===== src/rtl/dp_bsr_pkg.sv =====
// rtl/dp_bsr_pkg.sv - shared types and helpers for the boundary scan register chain
package dp_bsr_pkg;

  typedef enum logic [1:0] {
    BSR_NORMAL = 2'b00,
    BSR_EXTEST = 2'b01,
    BSR_SAFE   = 2'b10
  } bsr_mode_t;

  // Counter must represent 0..N+1, where N+1 flags an overshift
  function automatic int bsr_cnt_width(input int n);
    return $clog2(n + 2);
  endfunction

endpackage


===== src/rtl/dp_bsc_cell.sv =====
// rtl/dp_bsc_cell.sv - single boundary scan cell with capture/shift and update stages
module dp_bsc_cell #(
  parameter logic UPD_RST = 1'b0
) (
  input  logic iclk,
  input  logic resetn,
  input  logic cap_en,
  input  logic shift_en,
  input  logic upd_en,
  input  logic p_in,
  input  logic s_in,
  output logic cap,
  output logic upd
);

  logic cap_d, cap_q;
  logic upd_d, upd_q;

  always_comb begin
    cap_d = cap_q;
    if (cap_en) begin
      cap_d = shift_en ? s_in : p_in;
    end
  end

  // Update always samples the pre-edge capture value
  always_comb begin
    upd_d = upd_q;
    if (upd_en) begin
      upd_d = cap_q;
    end
  end

  always_ff @(posedge iclk or negedge resetn) begin
    if (!resetn) begin
      cap_q <= 1'b0;
      upd_q <= UPD_RST;
    end else begin
      cap_q <= cap_d;
      upd_q <= upd_d;
    end
  end

  assign cap = cap_q;
  assign upd = upd_q;

endmodule


===== src/rtl/dp_bsr_chain.sv =====
// rtl/dp_bsr_chain.sv - N-cell boundary scan register with shift counting and strict update check
module dp_bsr_chain
  import dp_bsr_pkg::*;
#(
  parameter int           N          = 8,
  parameter logic [N-1:0] SAFE_VALUE = '0,
  parameter bit           STRICT_UPD = 1'b1,
  localparam int          CW         = bsr_cnt_width(N)
) (
  input  logic          iclk,
  input  logic          resetn,
  input  logic [N-1:0]  p_data_in,
  output logic [N-1:0]  p_data_out,
  input  logic          s_data_in,
  output logic          s_data_out,
  input  logic [1:0]    mode,
  input  logic          shift_dr,
  input  logic          clk_dr,
  input  logic          update_dr,
  output logic [CW-1:0] shift_cnt,
  output logic          upd_ok,
  output logic          upd_err
);

  localparam logic [CW-1:0] CNT_FULL = CW'(N);
  localparam logic [CW-1:0] CNT_MAX  = CW'(N + 1);

  logic [N:0]    chain;
  logic [N-1:0]  cap_vec;
  logic [N-1:0]  upd_vec;
  logic          accept;
  logic          upd_en;
  logic [CW-1:0] cnt_d, cnt_q;
  logic          upd_ok_d, upd_ok_q;
  logic          upd_err_d, upd_err_q;

  // chain[i+1] feeds cell i; the top of the chain is the TDI side
  assign chain[N] = s_data_in;

  for (genvar i = 0; i < N; i++) begin : g_cell
    dp_bsc_cell #(
      .UPD_RST (SAFE_VALUE[i])
    ) u_cell (
      .iclk     (iclk),
      .resetn   (resetn),
      .cap_en   (clk_dr),
      .shift_en (shift_dr),
      .upd_en   (upd_en),
      .p_in     (p_data_in[i]),
      .s_in     (chain[i+1]),
      .cap      (cap_vec[i]),
      .upd      (upd_vec[i])
    );
    assign chain[i] = cap_vec[i];
  end

  assign accept = !STRICT_UPD || (cnt_q == CNT_FULL);
  assign upd_en = update_dr && accept;

  // An update restarts the count; a shift on the same edge counts as the first new bit
  always_comb begin
    cnt_d = cnt_q;
    if (clk_dr) begin
      if (shift_dr) begin
        cnt_d = (cnt_q >= CNT_MAX) ? CNT_MAX : cnt_q + 1'b1;
      end else begin
        cnt_d = '0;
      end
    end
    if (update_dr) begin
      cnt_d = (clk_dr && shift_dr) ? CW'(1) : '0;
    end
  end

  always_comb begin
    upd_ok_d  = update_dr && accept;
    upd_err_d = update_dr && !accept;
  end

  always_ff @(posedge iclk or negedge resetn) begin
    if (!resetn) begin
      cnt_q     <= '0;
      upd_ok_q  <= 1'b0;
      upd_err_q <= 1'b0;
    end else begin
      cnt_q     <= cnt_d;
      upd_ok_q  <= upd_ok_d;
      upd_err_q <= upd_err_d;
    end
  end

  always_comb begin
    p_data_out = SAFE_VALUE;
    case (bsr_mode_t'(mode))
      BSR_NORMAL: p_data_out = p_data_in;
      BSR_EXTEST: p_data_out = upd_vec;
      default:    p_data_out = SAFE_VALUE;
    endcase
  end

  assign s_data_out = cap_vec[0];
  assign shift_cnt  = cnt_q;
  assign upd_ok     = upd_ok_q;
  assign upd_err    = upd_err_q;

endmodule


===== config.mk =====
export PLATFORM = asap7
export DESIGN_NAME = dp_bsr_chain
export DESIGN_NICKNAME = d
export VERILOG_FILES = /design/src/rtl/dp_bsr_pkg.sv /design/src/rtl/dp_bsc_cell.sv /design/src/rtl/dp_bsr_chain.sv
export SDC_FILE = /design/constraint.sdc
export NUM_CORES = 1
export LEC_CHECK = 0
export CELL_PAD_IN_SITES_DETAIL_PLACEMENT = 2
export CELL_PAD_IN_SITES_GLOBAL_PLACEMENT = 2
export CORE_AREA = 3 3 10.7 10.9
export CORNER = TC
export DETAILED_ROUTE_END_ITERATION = 7
export DIE_AREA = 0 0 13.7 13.9
export DONT_BUFFER_PORTS = 1
export GPL_TIMING_DRIVEN = 0
export PLACE_DENSITY = 0.81
export REMOVE_ABC_BUFFERS = 1
export SLEW_MARGIN = 0
export SYNTH_ARGS = -nofsm -noshare
export SYNTH_HDL_FRONTEND = slang
export SYNTH_HIERARCHICAL = 1
export SYNTH_MINIMUM_KEEP_SIZE = 0
export SYNTH_SLANG_ARGS = --single-unit

===== constraint.sdc =====
# times in ps, capacitances in fF
create_clock -name iclk -period 190 [get_ports iclk]
set_input_delay 47.5 -clock iclk [delete_from_list [all_inputs] [get_ports iclk]]
set_output_delay 47.5 -clock iclk [all_outputs]
set_load 10 [all_outputs]

### Word level (Yosys, flattened, before mapping)

Index checks and enable logic that the tools add are counted.

| storage, ports and cells | value |
|---|---|
| flip-flop bits (word level) | 22 |
| input port bits | 16 |
| output and inout port bits | 15 |

| cells by class | value |
|---|---|
| add/sub/neg operators | 1 |
| $lt $le $gt $ge | 1 |
| eq/ne operators | 2 |
| muxes and demuxes | 14 |
| reduce and logical (&&, ||, !) cells | 6 |

Operators with widths:

| kind | count |
|---|---|
| $mux 4 | 4 |
| $pmux 8 s2 | 1 |
| $mux 1 | 9 |
| $add 4x1->4 const B | 1 |
| $eq 4x4->1 const B | 1 |
| $ge 4x4->1 const B | 1 |
| $logic_and 1x1->1 | 3 |
| $eq 2x1->1 const B | 1 |
| $logic_not 2->1 | 1 |
| $reduce_bool 2->1 | 1 |
| $logic_not 1->1 | 1 |

### Logic depth before layout (Yosys ltp)

Gate-level depths: netlist (run 1).

| depth | value |
|---|---|
| word-level depth | 5 |
| gate-level depth with buffers | 5 |
| mapped depth without buffers | 5 |

### Modules after synthesis

Netlist (run 1), hierarchy kept.

Modules (own cells, without submodules):

| module | times used | cells each | area an instance (µm²) | sequential area each (µm²) |
|---|---|---|---|---|
| dp_bsc_cell | 8 | 12 | 1.487 | 0.758 |
| dp_bsr_chain | 1 | 68 | 7.873 | 2.274 |

### Least setup slack after synthesis (run 1)

OpenSTA, ideal clock, no wires.

| timing path | value |
|---|---|
| kind | register to register |
| from | register cnt_q[3] (netlist: shift_cnt[3]) |
| to | register g_cell[0].u_cell.upd_q |
| setup time | 19.0 ps |
| arrival | 224.6 ps |
| required time | 171.0 ps |
| setup slack | -53.6 ps |
| cell stages (with the launch flop) | 5 |
| path buffers | 0 |
| period minus slack after synthesis | 243.6 ps |
| cell sequence | DFFASRHQNx1 -> INVx2 -> AND4x2 -> AND2x2 -> OA21x2 |

| on the way | value |
|---|---|
| cells in the longest elaborated chain, start to end | 2 |

Ends and longest elaborated chain:

| element | line | text |
|---|---|---|
| start: declaration | dp_bsr_chain.sv:33 | `logic [CW-1:0] cnt_d, cnt_q;` |
| start signal: assignment | dp_bsr_chain.sv:86 | `cnt_q <= cnt_d;` |
| $eq 4x4->1 | dp_bsr_chain.sv:57 | `assign accept = !STRICT_UPD \|\| (cnt_q == CNT_FULL);` |
| $logic_and 1x1->1 | dp_bsr_chain.sv:58 | `assign upd_en = update_dr && accept;` |
| net upd_en | dp_bsr_chain.sv:32 | `logic upd_en;` |
| end signal: assignment | dp_bsc_cell.sv:40 | `upd_q <= upd_d;` |
| end: declaration | dp_bsc_cell.sv:17 | `logic upd_d, upd_q;` |

The timed path passes the listed nets, and every way through them passes these cells.
A chain may end at the register's enable or synchronous reset.

### Worst setup path in the final report (run 1)

| timing path | value |
|---|---|
| from | register g_cell[6].u_cell.upd_q |
| to | output port p_data_out[6] |

| on the way | value |
|---|---|
| cells in the longest elaborated chain, start to end | 1 |

Ends and longest elaborated chain:

| element | line | text |
|---|---|---|
| start: declaration | dp_bsc_cell.sv:17 |  |
| start signal: assignment | dp_bsc_cell.sv:40 |  |
| $pmux 8 s2 | dp_bsr_chain.sv:94 | `case (bsr_mode_t'(mode))` |
| end: declaration | dp_bsr_chain.sv:13 | `output logic [N-1:0] p_data_out,` |

No other way between the ends.

==> results of run 1 <==
[power breakdown]
part           switching (mW)  leakage [nW]  internal (mW)  total, mW
Sequential            0.00892          3.51         0.0997      0.109
Combinational          0.0391          13.2         0.0192     0.0584
Clock                  0.0448         0.443         0.0340     0.0789
Total                  0.0929          17.2          0.153      0.246
[flip-flops by register name, indices dropped and copies added, names as in the netlist]
signal,cells
g_cell.u_cell/cap,8
g_cell.u_cell/upd,8
shift_cnt,4
upd_err,1
upd_ok,1
[cells by family (layout without fill, tap and decap cells)]
| family | count (synthesis) | count (layout) | synth area share (%) |
|---|---|---|---|
| other | 9 | 22 | 1.99 |
| and+or+nand+nor | 43 | 45 | 19.8 |
| buffers and inverters | 51 | 65 | 13.7 |
| DFF | 22 | 22 | 42.2 |
| AOI/OAI and AO/OA | 39 | 39 | 22.3 |
[final cells by class]
class                      count  area share [%]
tie                           22            4.00
timing repair buffer          13            4.49
multi-input combinational     84            38.6
tap                           56            6.79
clock buffer                   4            1.64
inverter                      48            9.76
sequential                    22            34.7
[repair_timing]
item	in CTS	in global routing
setup buffers	8	2
pin swaps	10	8
hold endpoints to repair	32	1
resized for setup	17	1
cloned	2	0
hold buffers	3	1
endpoints found under the setup margin	26	27
[stage by stage]
| step | instances | total power [mW] | area (sq um) | worst slack [ps] |
|---|---|---|---|---|
| final | 249 | 0.246 | 24.0 | -51.3 |
| after global routing | 249 | 0.254 | 24.0 | -59.7 |
| after floorplan | 174 | 0.156 | 19.9 | -53.6 |
| after global placement | 230 | 0.159 | 21.5 | -70.5 |
| after CTS | 247 | 0.246 | 23.9 | -52.7 |
| after detailed placement | 230 | 0.161 | 21.5 | -73.1 |
[final timing paths]
path	startpoint	endpoint	slack, ps	cells past startpoint
setup / recovery	g_cell[6].u_cell/upd	p_data_out[6]	-51	4
hold / removal	resetn	g_cell[4].u_cell/cap	6	1
setup reg to reg	shift_cnt[3]	g_cell[5].u_cell/upd	-39	4
hold reg to reg	g_cell[7].u_cell/cap	g_cell[7].u_cell/cap	61	1
max in group asynchronous	resetn	shift_cnt[1]	159	1
min in group iclk	clk_dr	g_cell[7].u_cell/cap	6	2
[metal layers]
metal / wire length, um / GRT usage [%]
M4: 66 / 2.44
M7: 0 / 0
M5: 26 / 1.21
M2: 175 / 5.77
M6: 0 / 0
M3: 273 / 7.18
[Yosys cell counts]
library cell	number
TIEHIx1	9
INVx3	2
AND4x2	1
AND5x1	1
AO21x1	1
NOR2x2	1
OA211x2	8
DFFASRHQNx1	22
NAND2x1	26
NOR2x1	8
INVx5	1
BUFx6f	1
BUFx2	1
OR3x1	2
AND4x1	1
INVx2	1
AO32x1	1
OA21x2	19
INVx1	44
OR4x1	1
BUFx12f	1
AO31x2	1
AND2x2	2
AOI21x1	8
AOI211x1	1
[worst max-delay path, stage by stage (launching register included)]
cell         delay [ps]
DFFASRHQNx1          66
INVx2                12
NAND2x1              12
OA21x2               26
NOR2x2               25
==> metrics.csv, run 1 <==
stage,metric,value,unit
floorplan,Die ar.,190,sq um
status,status,finished with violations,
sta,fin crit share,127,%
sta,FMAX,4140,MHz
global_routing,Total GRT Usage,3.41,%
floorplan,die height,13.9,um
sta,Fin. Hold Viols,0,
final_layout,"commonest non-fill, non-tap cell in the layout",INVx1,
final_layout,final core utilization,41.5,%
status,failing checks,setup timing,
sta,Worst-Margin Slew,103,ps
critical_path,CP Capture Type,primary output,
routing,First DRT Iteration DRCs,23,
floorplan,Die W,13.7,um
clocking,clock latency on the worst-skew pair,49,ps
sta,Worst slew margin,67.8,%
routing,Avg Vias per Cell,5.55,
final_layout,Nets,210,
power_and_ir_drop,Leak,17.2,nW
placed_design,post-DP HPWL,361,um
routing,drt total wl,541,um
clocking,CTS H-tree lvls,1,
clocking,Num Clock Sinks,22,
job,Max-Cap Viols,0,
clocking,Worst-path clk slew,40,ps
sta,minimum clock period,241,ps
worst_hold_path,Hold Path Class,input pin to async pin,
power_and_ir_drop,pwr dens,10200,nW/um^2
logic_synthesis,Synth Instances,164,
placed_design,GP Congestion,0.504,
placed_design,input/output buffers,0,
critical_path,arrival time at the worst endpoint,194,ps
logic_synthesis,Netlist Area Pre-Place,19.8,sq um
critical_path,CP max FO,2,
clocking,CTS tree,built,
final_layout,ANT cells,0,
final_layout,multi-input logic area,9.29,sq um
logic_synthesis,"top cells by area, synth","DFFASRHQNx1, NAND2x1, OA21x2",
logic_synthesis,Yosys cell types,25,
final_layout,area delta synth->final,21.6,%
logic_synthesis,Synth area leader,DFFASRHQNx1,
logic_synthesis,top cell type's share of synthesized area,42.2,%
global_routing,total gr overflow,0,
sta,Fin Setup TNS,-838,ps
critical_path,critical path launch point type,register,
global_routing,largest net degree at the start of global routing,23,
floorplan,I/O pin count,31,
floorplan,row cnt,28,
sta,clk_skew,3.96,ps
routing,WL/cell,2.17,um
final_layout,most frequent cells in the layout,"INVx1, NAND2x1, DFFASRHQNx1, TIEHIx1, OA21x2",
critical_path,Critical Path RT,143,ps
floorplan,Initial Util,34.1,%
clocking,CTS root buffer,BUFx2,
sta,Final Worst Setup Slack,-51.3,ps
sta,Final setup viols,26,
logic_synthesis,flop and latch count out of synthesis,22,
floorplan,Core Box Area,58.0,sq um
routing,Routed Antenna Nets,0,
logic_synthesis,register area share after synthesis,42.2,%
sta,final hold slack,5.53,ps
critical_path,critical path class,register to primary output,
final_layout,fraction of layout cells with a size suffix above 1,34.7,%
global_routing,first-pass GRT wire length,804,um
routing,drt drc,0,
routing,total number of vias,1381,
power_and_ir_drop,Worst VDD drop,2.52,mV
logic_synthesis,Synth Warn #,40,
logic_synthesis,Syn Area/Cell,0.121,sq um
sta,RSZ-0062 raised after global routing,yes,
clocking,Num CTS Buffers,3,
final_layout,Register Area,8.34,sq um
final_layout,# fillers,381,
clocking,Max clock buf depth,2,
global_routing,vias in the first global route,1415,
sta,Final Max Slew Viols,0,
routing,drt pass-1 iters,4,
(Power assumes the default switching activity.)
==> inputs of run 2 (changes only) <==
--- a/config.mk
+++ b/config.mk
@@ -7,10 +7,10 @@
 export LEC_CHECK = 0
 export CELL_PAD_IN_SITES_DETAIL_PLACEMENT = 2
 export CELL_PAD_IN_SITES_GLOBAL_PLACEMENT = 2
-export CORE_AREA = 3 3 10.7 10.9
+export CORE_AREA = 3 3 10.3 10.5
 export CORNER = TC
 export DETAILED_ROUTE_END_ITERATION = 7
-export DIE_AREA = 0 0 13.7 13.9
+export DIE_AREA = 0 0 13.3 13.5
 export DONT_BUFFER_PORTS = 1
 export GPL_TIMING_DRIVEN = 0
 export PLACE_DENSITY = 0.81
@@ -18,6 +18,4 @@
 export SLEW_MARGIN = 0
 export SYNTH_ARGS = -nofsm -noshare
 export SYNTH_HDL_FRONTEND = slang
-export SYNTH_HIERARCHICAL = 1
-export SYNTH_MINIMUM_KEEP_SIZE = 0
 export SYNTH_SLANG_ARGS = --single-unit
==> run 2 against run 1 <==
Effect of this change:
- the run still ends with setup timing unresolved
- non-clock buffer count is 12 higher
- register-to-register slack worse by 4 ps
- fmax is 1.7% lower
- synthesized cell count is 19% lower
- die area is 5.7% lower
- core utilization is 5.4 points higher
- critical path depth is 2 lower
- via count is 2.0% lower
- highest routed layer unchanged
==> metrics.csv, run 2 <==
stage,metric,value,unit,change
status,status,finished with violations,,
status,failing checks,setup timing,,
clocking,clock latency on the worst-skew pair,48,ps,about the same
critical_path,CP Capture Type,primary output,,
logic_synthesis,XOR/XNOR Fraction of Synth Area,0,%,unchanged
power_and_ir_drop,pwr dens,11900,nW/um^2,+17%
sta,minimum clock period,245,ps,+4.12 ps
global_routing,Total GRT Usage,3.53,%,+0.12 points
placed_design,cell count after placement,200,,-13%
logic_synthesis,Netlist Area Pre-Place,18.3,sq um,-7.3%
clocking,CTS tree,built,,
logic_synthesis,top cell type's share of synthesized area,45.5,%,+3.3 points
floorplan,Die W,13.3,um,-2.9%
logic_synthesis,Synth area leader,DFFASRHQNx1,,
routing,Routed Antenna Nets,0,,unchanged
global_routing,total gr overflow,0,,unchanged
logic_synthesis,Synth Warn #,1,,-98%
logic_synthesis,Main synth FF type,DFFASRHQNx1,,
routing,Avg Vias per Cell,5.91,,+6.6%
critical_path,critical path launch point type,register,,
logic_synthesis,Simple-Gate Fraction of Synth Area,23.9,%,+4.2 points
sta,FMAX,4070,MHz,-1.7%
logic_synthesis,flop and latch count out of synthesis,22,,unchanged
placed_design,input/output buffers,0,,unchanged
routing,DR WL M4,56,um,-15%
sta,RSZ-0062 raised after global routing,yes,,
critical_path,"slowest stage delay, CP",69,ps,+3 ps
placed_design,placed cell areas,20.3,sq um,-5.4%
logic_synthesis,main combinational cell family by area after synthesis,simple AND/OR/NAND/NOR gates,,
logic_synthesis,most frequent cells after synthesis,"DFFASRHQNx1, NAND2x1, OA21x2, INVx1, AOI21x1",,
logic_synthesis,ys async rst share,100,%,unchanged
routing,M3 WL,260,um,-4.8%
routing,WL/cell,2.26,um,+3.9%
logic_synthesis,most frequent cell after synthesis,DFFASRHQNx1,,
sta,Final setup viols,26,,unchanged
logic_synthesis,Synth Instances,133,,-19%
final_layout,most frequent cells in the layout,"DFFASRHQNx1, TIEHIx1, NAND2x1",,
clocking,Worst-path clk slew,38,ps,-2 ps
power_and_ir_drop,Leak,19.8,nW,+15%
logic_synthesis,Syn Area/Cell,0.138,sq um,+14%
floorplan,row cnt,26,,-7.1%
floorplan,die height,13.5,um,-2.9%
floorplan,Die ar.,180,sq um,-5.7%
routing,total number of vias,1354,,-2.0%
critical_path,arrival time at the worst endpoint,198,ps,+4 ps
placed_design,GP Congestion,0.488,,-3.1%
logic_synthesis,post-synthesis compound-gate area fraction,23.2,%,+0.88 points
worst_hold_path,Hold Path Class,input pin to async pin,,
power_and_ir_drop,Tot Pwr,284,uW,+16%
routing,drt total wl,517,um,-4.4%
sta,clk_skew,3.92,ps,-0.0365 ps
sta,Fin. Hold Viols,0,,unchanged
routing,M2 WL,175,um,unchanged
sta,Worst-Margin Slew,105,ps,+1.69 ps
global_routing,vias in the first global route,1372,,-3.0%
final_layout,area delta synth->final,29.9,%,
routing,drt drc,0,,unchanged
clocking,Max clock buf depth,2,,unchanged
floorplan,I/O pin count,31,,unchanged
logic_synthesis,register area share after synthesis,45.5,%,+3.3 points
clocking,CTS root buffer,BUFx2,,
critical_path,critical path class,register to primary output,,
final_layout,Nets,194,,-7.6%
sta,Worst slew margin,67.3,%,-0.53 points
logic_synthesis,adder-cell share of the synthesized area,0,%,unchanged
critical_path,CP max FO,2,,unchanged
routing,First DRT Iteration DRCs,11,,-52%
global_routing,largest net degree at the start of global routing,23,,unchanged
final_layout,fraction of layout cells with a size suffix above 1,46.3,%,+12 points
clocking,Num Clock Sinks,22,,unchanged
final_layout,Finished Cell Area,23.8,sq um,-0.97%
logic_synthesis,"top cells by area, synth","DFFASRHQNx1, NAND2x1, OA21x2",,
final_layout,Non-Filler Instances,229,,-8.0%
job,Max-Cap Viols,0,,unchanged
floorplan,Core Box Area,50.8,sq um,-12%
final_layout,ANT cells,0,,unchanged
final_layout,final core utilization,46.9,%,+5.4 points
routing,drt pass-1 iters,2,,-2
global_routing,first-pass GRT wire length,790,um,-1.7%
clocking,Num CTS Buffers,3,,unchanged
logic_synthesis,Yosys cell types,22,,-12%
critical_path,worst-path cell chain,OR2x2 -> AOI21x1,,
critical_path,crit path buf inv count,0,,-1
sta,Final Max Slew Viols,0,,unchanged
critical_path,CP max-delay cell,DFFASRHQNx1,,
critical_path,Top delay family on crit path,flip-flops,,
sta,Final Worst Setup Slack,-55.5,ps,-4.12 ps
critical_path,Critical Path RT,143,ps,about the same
clocking,CTS H-tree lvls,1,,unchanged
power_and_ir_drop,Worst VDD drop,2.82,mV,+12%
floorplan,Initial Util,36.1,%,+2.0 points
placed_design,post-DP HPWL,356,um,-1.5%
sta,fin crit share,129,%,+2.2 points
-- run 2: path summary, 6_finish.rpt --
path | start | end | slack [ps] | depth (start not counted)
min in group iclk | clk_dr | shift_cnt[2] | 6 | 2
max in group asynchronous | resetn | shift_cnt[1] | 158 | 1
worst max register to register | shift_cnt[3] | g_cell[0].u_cell.upd | -44 | 5
worst min register to register | g_cell[7].u_cell.cap | g_cell[7].u_cell.cap | 62 | 1
worst min-delay path | resetn | g_cell[2].u_cell.cap | 5 | 1
worst max-delay path | g_cell[6].u_cell.upd | p_data_out[6] | -55 | 2
-- run 2: power by group --
part	internal, mW	switching (mW)	leakage, nW
registers	0.120	0.00806	4.06
logic	0.0303	0.0495	15.3
clock network	0.0340	0.0426	0.443
total	0.184	0.100	19.8
-- run 2: routing by layer --
metal	vias to the layer above	track usage, %	part of all wire [%]
M3	68	7.45	50
M2	771	6.31	34
M1	495	-	-
M4	20	2.16	11
M6	0	0	0
M7	-	0	0
M5	0	1.24	4.6
-- run 2: through the flow --
stage | TNS [ps] | setup WS [ps] | hold WS, ps
after floorplan | -738 | -44.2 | 26.3
after global placement | -1081 | -65.2 | 27.2
after detailed placement | -1140 | -68.7 | 27.1
after CTS | -811 | -56.2 | 0.299
after global routing | -988 | -61.6 | 3.81
final | -827 | -55.5 | 5.24
-- run 2: area by class of cell --
class / instances / area, sq um
inverters: 16 / 1.17
well taps: 52 / 1.52
clock buffers: 4 / 0.394
fillers: 334 / 27.0
tie cells: 22 / 0.962
repair buffers: 25 / 2.43
multi-input cells: 88 / 9.00
flip-flops and latches: 22 / 8.34
-- run 2: timing repair --
item,CTS,global route
endpoints found under the hold margin,24,1
gates resized for setup,27,1
pin swaps,14,6
setup endpoints to repair,26,27
setup buffers,18,4
hold buffers,2,1
-- run 2: cells by family (layout without fill, tap and decap cells) --
group | after synthesis | count (layout)
simple gates | 49 | 49
other cells | 1 | 22
flops | 22 | 22
buf+inv | 22 | 45
compound gates | 39 | 39
==> inputs of run 3 (changes only) <==
--- a/config.mk
+++ b/config.mk
@@ -5,17 +5,21 @@
 export SDC_FILE = /design/constraint.sdc
 export NUM_CORES = 1
 export LEC_CHECK = 0
+export CAP_MARGIN = 20
 export CELL_PAD_IN_SITES_DETAIL_PLACEMENT = 2
 export CELL_PAD_IN_SITES_GLOBAL_PLACEMENT = 2
-export CORE_AREA = 3 3 10.3 10.5
+export CORE_AREA = 3 3 10.7 10.9
 export CORNER = TC
 export DETAILED_ROUTE_END_ITERATION = 7
-export DIE_AREA = 0 0 13.3 13.5
+export DIE_AREA = 0 0 13.7 13.9
 export DONT_BUFFER_PORTS = 1
 export GPL_TIMING_DRIVEN = 0
+export MAX_ROUTING_LAYER = M5
 export PLACE_DENSITY = 0.81
 export REMOVE_ABC_BUFFERS = 1
 export SLEW_MARGIN = 0
 export SYNTH_ARGS = -nofsm -noshare
 export SYNTH_HDL_FRONTEND = slang
+export SYNTH_HIERARCHICAL = 1
+export SYNTH_MINIMUM_KEEP_SIZE = 0
 export SYNTH_SLANG_ARGS = --single-unit
==> run 3 against run 2 <==
Effect of this change:
- the flow still finishes with violations (setup timing)
- register-to-register slack better by 4 ps
- core utilization is 5.4 points lower
- clock-buffer cell count stayed put
- final cell count is 8.7% higher
- sequential power is 15% lower
- critical endpoint unchanged
==> metrics.csv, run 3 (synthesized netlist as in run 1, its figures left out) <==
stage,metric,value,unit,change
floorplan,Core Box Area,58.0,sq um,+14%
critical_path,Top delay family on crit path,flip-flops,,
final_layout,fraction of layout cells with a size suffix above 1,34.7,%,-12 points
final_layout,Finished Cell Area,24.0,sq um,+0.98%
sta,Final setup viols,26,,unchanged
routing,DR WL M4,63,um,+13%
routing,WL/cell,2.17,um,-3.8%
critical_path,crit path buf inv count,1,,+1
sta,clk_skew,3.88,ps,-0.0407 ps
final_layout,multi-input logic area,9.29,sq um,+3.2%
status,status,finished with violations,,
clocking,CTS root buffer,BUFx2,,
placed_design,input/output buffers,0,,unchanged
clocking,Num CTS Buffers,3,,unchanged
final_layout,Register Area,8.34,sq um,unchanged
routing,drt drc,0,,unchanged
floorplan,Die W,13.7,um,+3.0%
final_layout,# fillers,381,,+14%
job,Max-Cap Viols,0,,unchanged
final_layout,most frequent cells in the layout,"INVx1, NAND2x1, DFFASRHQNx1, TIEHIx1, OA21x2",,
sta,FMAX,4140,MHz,+1.6%
clocking,clock latency on the worst-skew pair,50,ps,about the same
routing,drt total wl,541,um,+4.6%
clocking,CTS tree,built,,
routing,Avg Vias per Cell,5.57,,-5.9%
floorplan,die height,13.9,um,+3.0%
global_routing,largest net degree at the start of global routing,23,,unchanged
sta,RSZ-0062 raised after global routing,yes,,
routing,Routed Antenna Nets,0,,unchanged
global_routing,total gr overflow,0,,unchanged
critical_path,critical path class,register to primary output,,
routing,total number of vias,1386,,+2.4%
floorplan,I/O pin count,31,,unchanged
sta,final hold slack,4.68,ps,-0.563 ps
sta,Worst slew margin,67.0,%,-0.26 points
clocking,Max clock buf depth,2,,unchanged
sta,fin crit share,127,%,-2.1 points
floorplan,Initial Util,34.1,%,-2.0 points
placed_design,GP Congestion,0.555,,+14%
global_routing,vias in the first global route,1409,,+2.7%
power_and_ir_drop,Leak,17.2,nW,-13%
global_routing,first-pass GRT wire length,805,um,+1.9%
routing,M2 WL,181,um,+3.4%
critical_path,critical path launch point type,register,,
placed_design,Post-Place Setup Slack,-73.2,ps,-4.49 ps
placed_design,placed cell areas,21.5,sq um,+5.7%
critical_path,"slowest stage delay, CP",66,ps,-2 ps
sta,Fin. Hold Viols,0,,unchanged
critical_path,Reg2Reg Setup Slack,-40,ps,+4 ps
final_layout,"commonest non-fill, non-tap cell in the layout",INVx1,,
final_layout,Nets,210,,+8.2%
worst_hold_path,Hold Path Class,input pin to async pin,,
floorplan,Die ar.,190,sq um,+6.1%
critical_path,CP Capture Type,primary output,,
critical_path,arrival time at the worst endpoint,194,ps,-4 ps
routing,First DRT Iteration DRCs,36,,+25
sta,minimum clock period,242,ps,-3.90 ps
clocking,Num Clock Sinks,22,,unchanged
routing,drt pass-1 iters,2,,unchanged
routing,DR top layer,M5,,
critical_path,CP max FO,2,,unchanged
final_layout,final core utilization,41.5,%,-5.4 points
power_and_ir_drop,pwr dens,10200,nW/um^2,-14%
critical_path,Critical Path RT,143,ps,about the same
clocking,Worst-path clk slew,41,ps,+3 ps
critical_path,CP max-delay cell,DFFASRHQNx1,,
floorplan,row cnt,28,,+7.7%
global_routing,Total GRT Usage,4.43,%,+0.90 points
power_and_ir_drop,Tot Pwr,246,uW,-13%
status,failing checks,setup timing,,
sta,Final Worst Setup Slack,-51.6,ps,+3.90 ps
placed_design,post-DP HPWL,361,um,+1.5%
routing,M3 WL,276,um,+6.2%
clocking,CTS H-tree lvls,1,,unchanged
critical_path,worst-path cell chain,INVx2 -> NAND2x1 -> OA21x2 -> NOR2x2,,
sta,Worst-Margin Slew,106,ps,+0.820 ps
power_and_ir_drop,Worst VDD drop,2.53,mV,-10%
sta,Final Max Slew Viols,0,,unchanged
final_layout,ANT cells,0,,unchanged
final_layout,area delta synth->final,21.6,%,
[run 3: what timing repair did]
| item | CTS | global route |
|---|---|---|
| pin swaps | 10 | 8 |
| hold buffers | 3 | 1 |
| cloned | 2 | 0 |
| hold endpoints to repair | 32 | 1 |
| endpoints found under the setup margin | 26 | 27 |
| setup buffers | 8 | 2 |
| gates resized for setup | 17 | 1 |
[run 3: per-layer routing]
metal / vias up / track usage, %
M1: 531 / -
M2: 779 / 5.95
M3: 59 / 7.30
M4: 17 / 2.34
M5: 0 / 0.942
M6: 0 / -
M7: - / -
[run 3: metrics by stage]
step	setup TNS (ps)	instances
6_report	-846	249
5_1_grt	-1009	249
4_1_cts	-865	247
3_5_place_dp	-674	230
3_3_place_gp	-639	230
2_1_floorplan	-462	174
[run 3: cell type report]
cell class,instances,share of cell area (%)
inverter,48,9.76
timing repair buffer,13,4.49
tie,22,4.00
tap,56,6.79
multi-input combinational,84,38.6
clock buffer,4,1.64
sequential,22,34.7
[run 3: final timing paths]
path                                            from                   end  depth (start not counted)
worst max-delay path            g_cell[6].u_cell/upd         p_data_out[6]                          4
worst min-delay path                          resetn  g_cell[4].u_cell/cap                          1
worst max register to register          shift_cnt[3]  g_cell[5].u_cell/upd                          4
worst min register to register  g_cell[7].u_cell/cap  g_cell[7].u_cell/cap                          1
max in group asynchronous                     resetn                upd_ok                          1
min in group iclk                          update_dr               upd_err                          2
[run 3: where the power goes]
| group | internal (mW) | switching (mW) | total [mW] | leakage [nW] |
|---|---|---|---|---|
| Combinational | 0.0192 | 0.0391 | 0.0583 | 13.2 |
| Clock | 0.0340 | 0.0454 | 0.0794 | 0.443 |
| Sequential | 0.0997 | 0.00892 | 0.109 | 3.51 |
[run 3: worst register-to-register path: cells and delay by family (launching register included)]
kind | cells | stage delay, ps
AND/OR/NAND/NOR | 2 | 84
flip-flops | 1 | 78
buffers and inverters | 1 | 32
AO/OA/AOI/OAI | 1 | 23
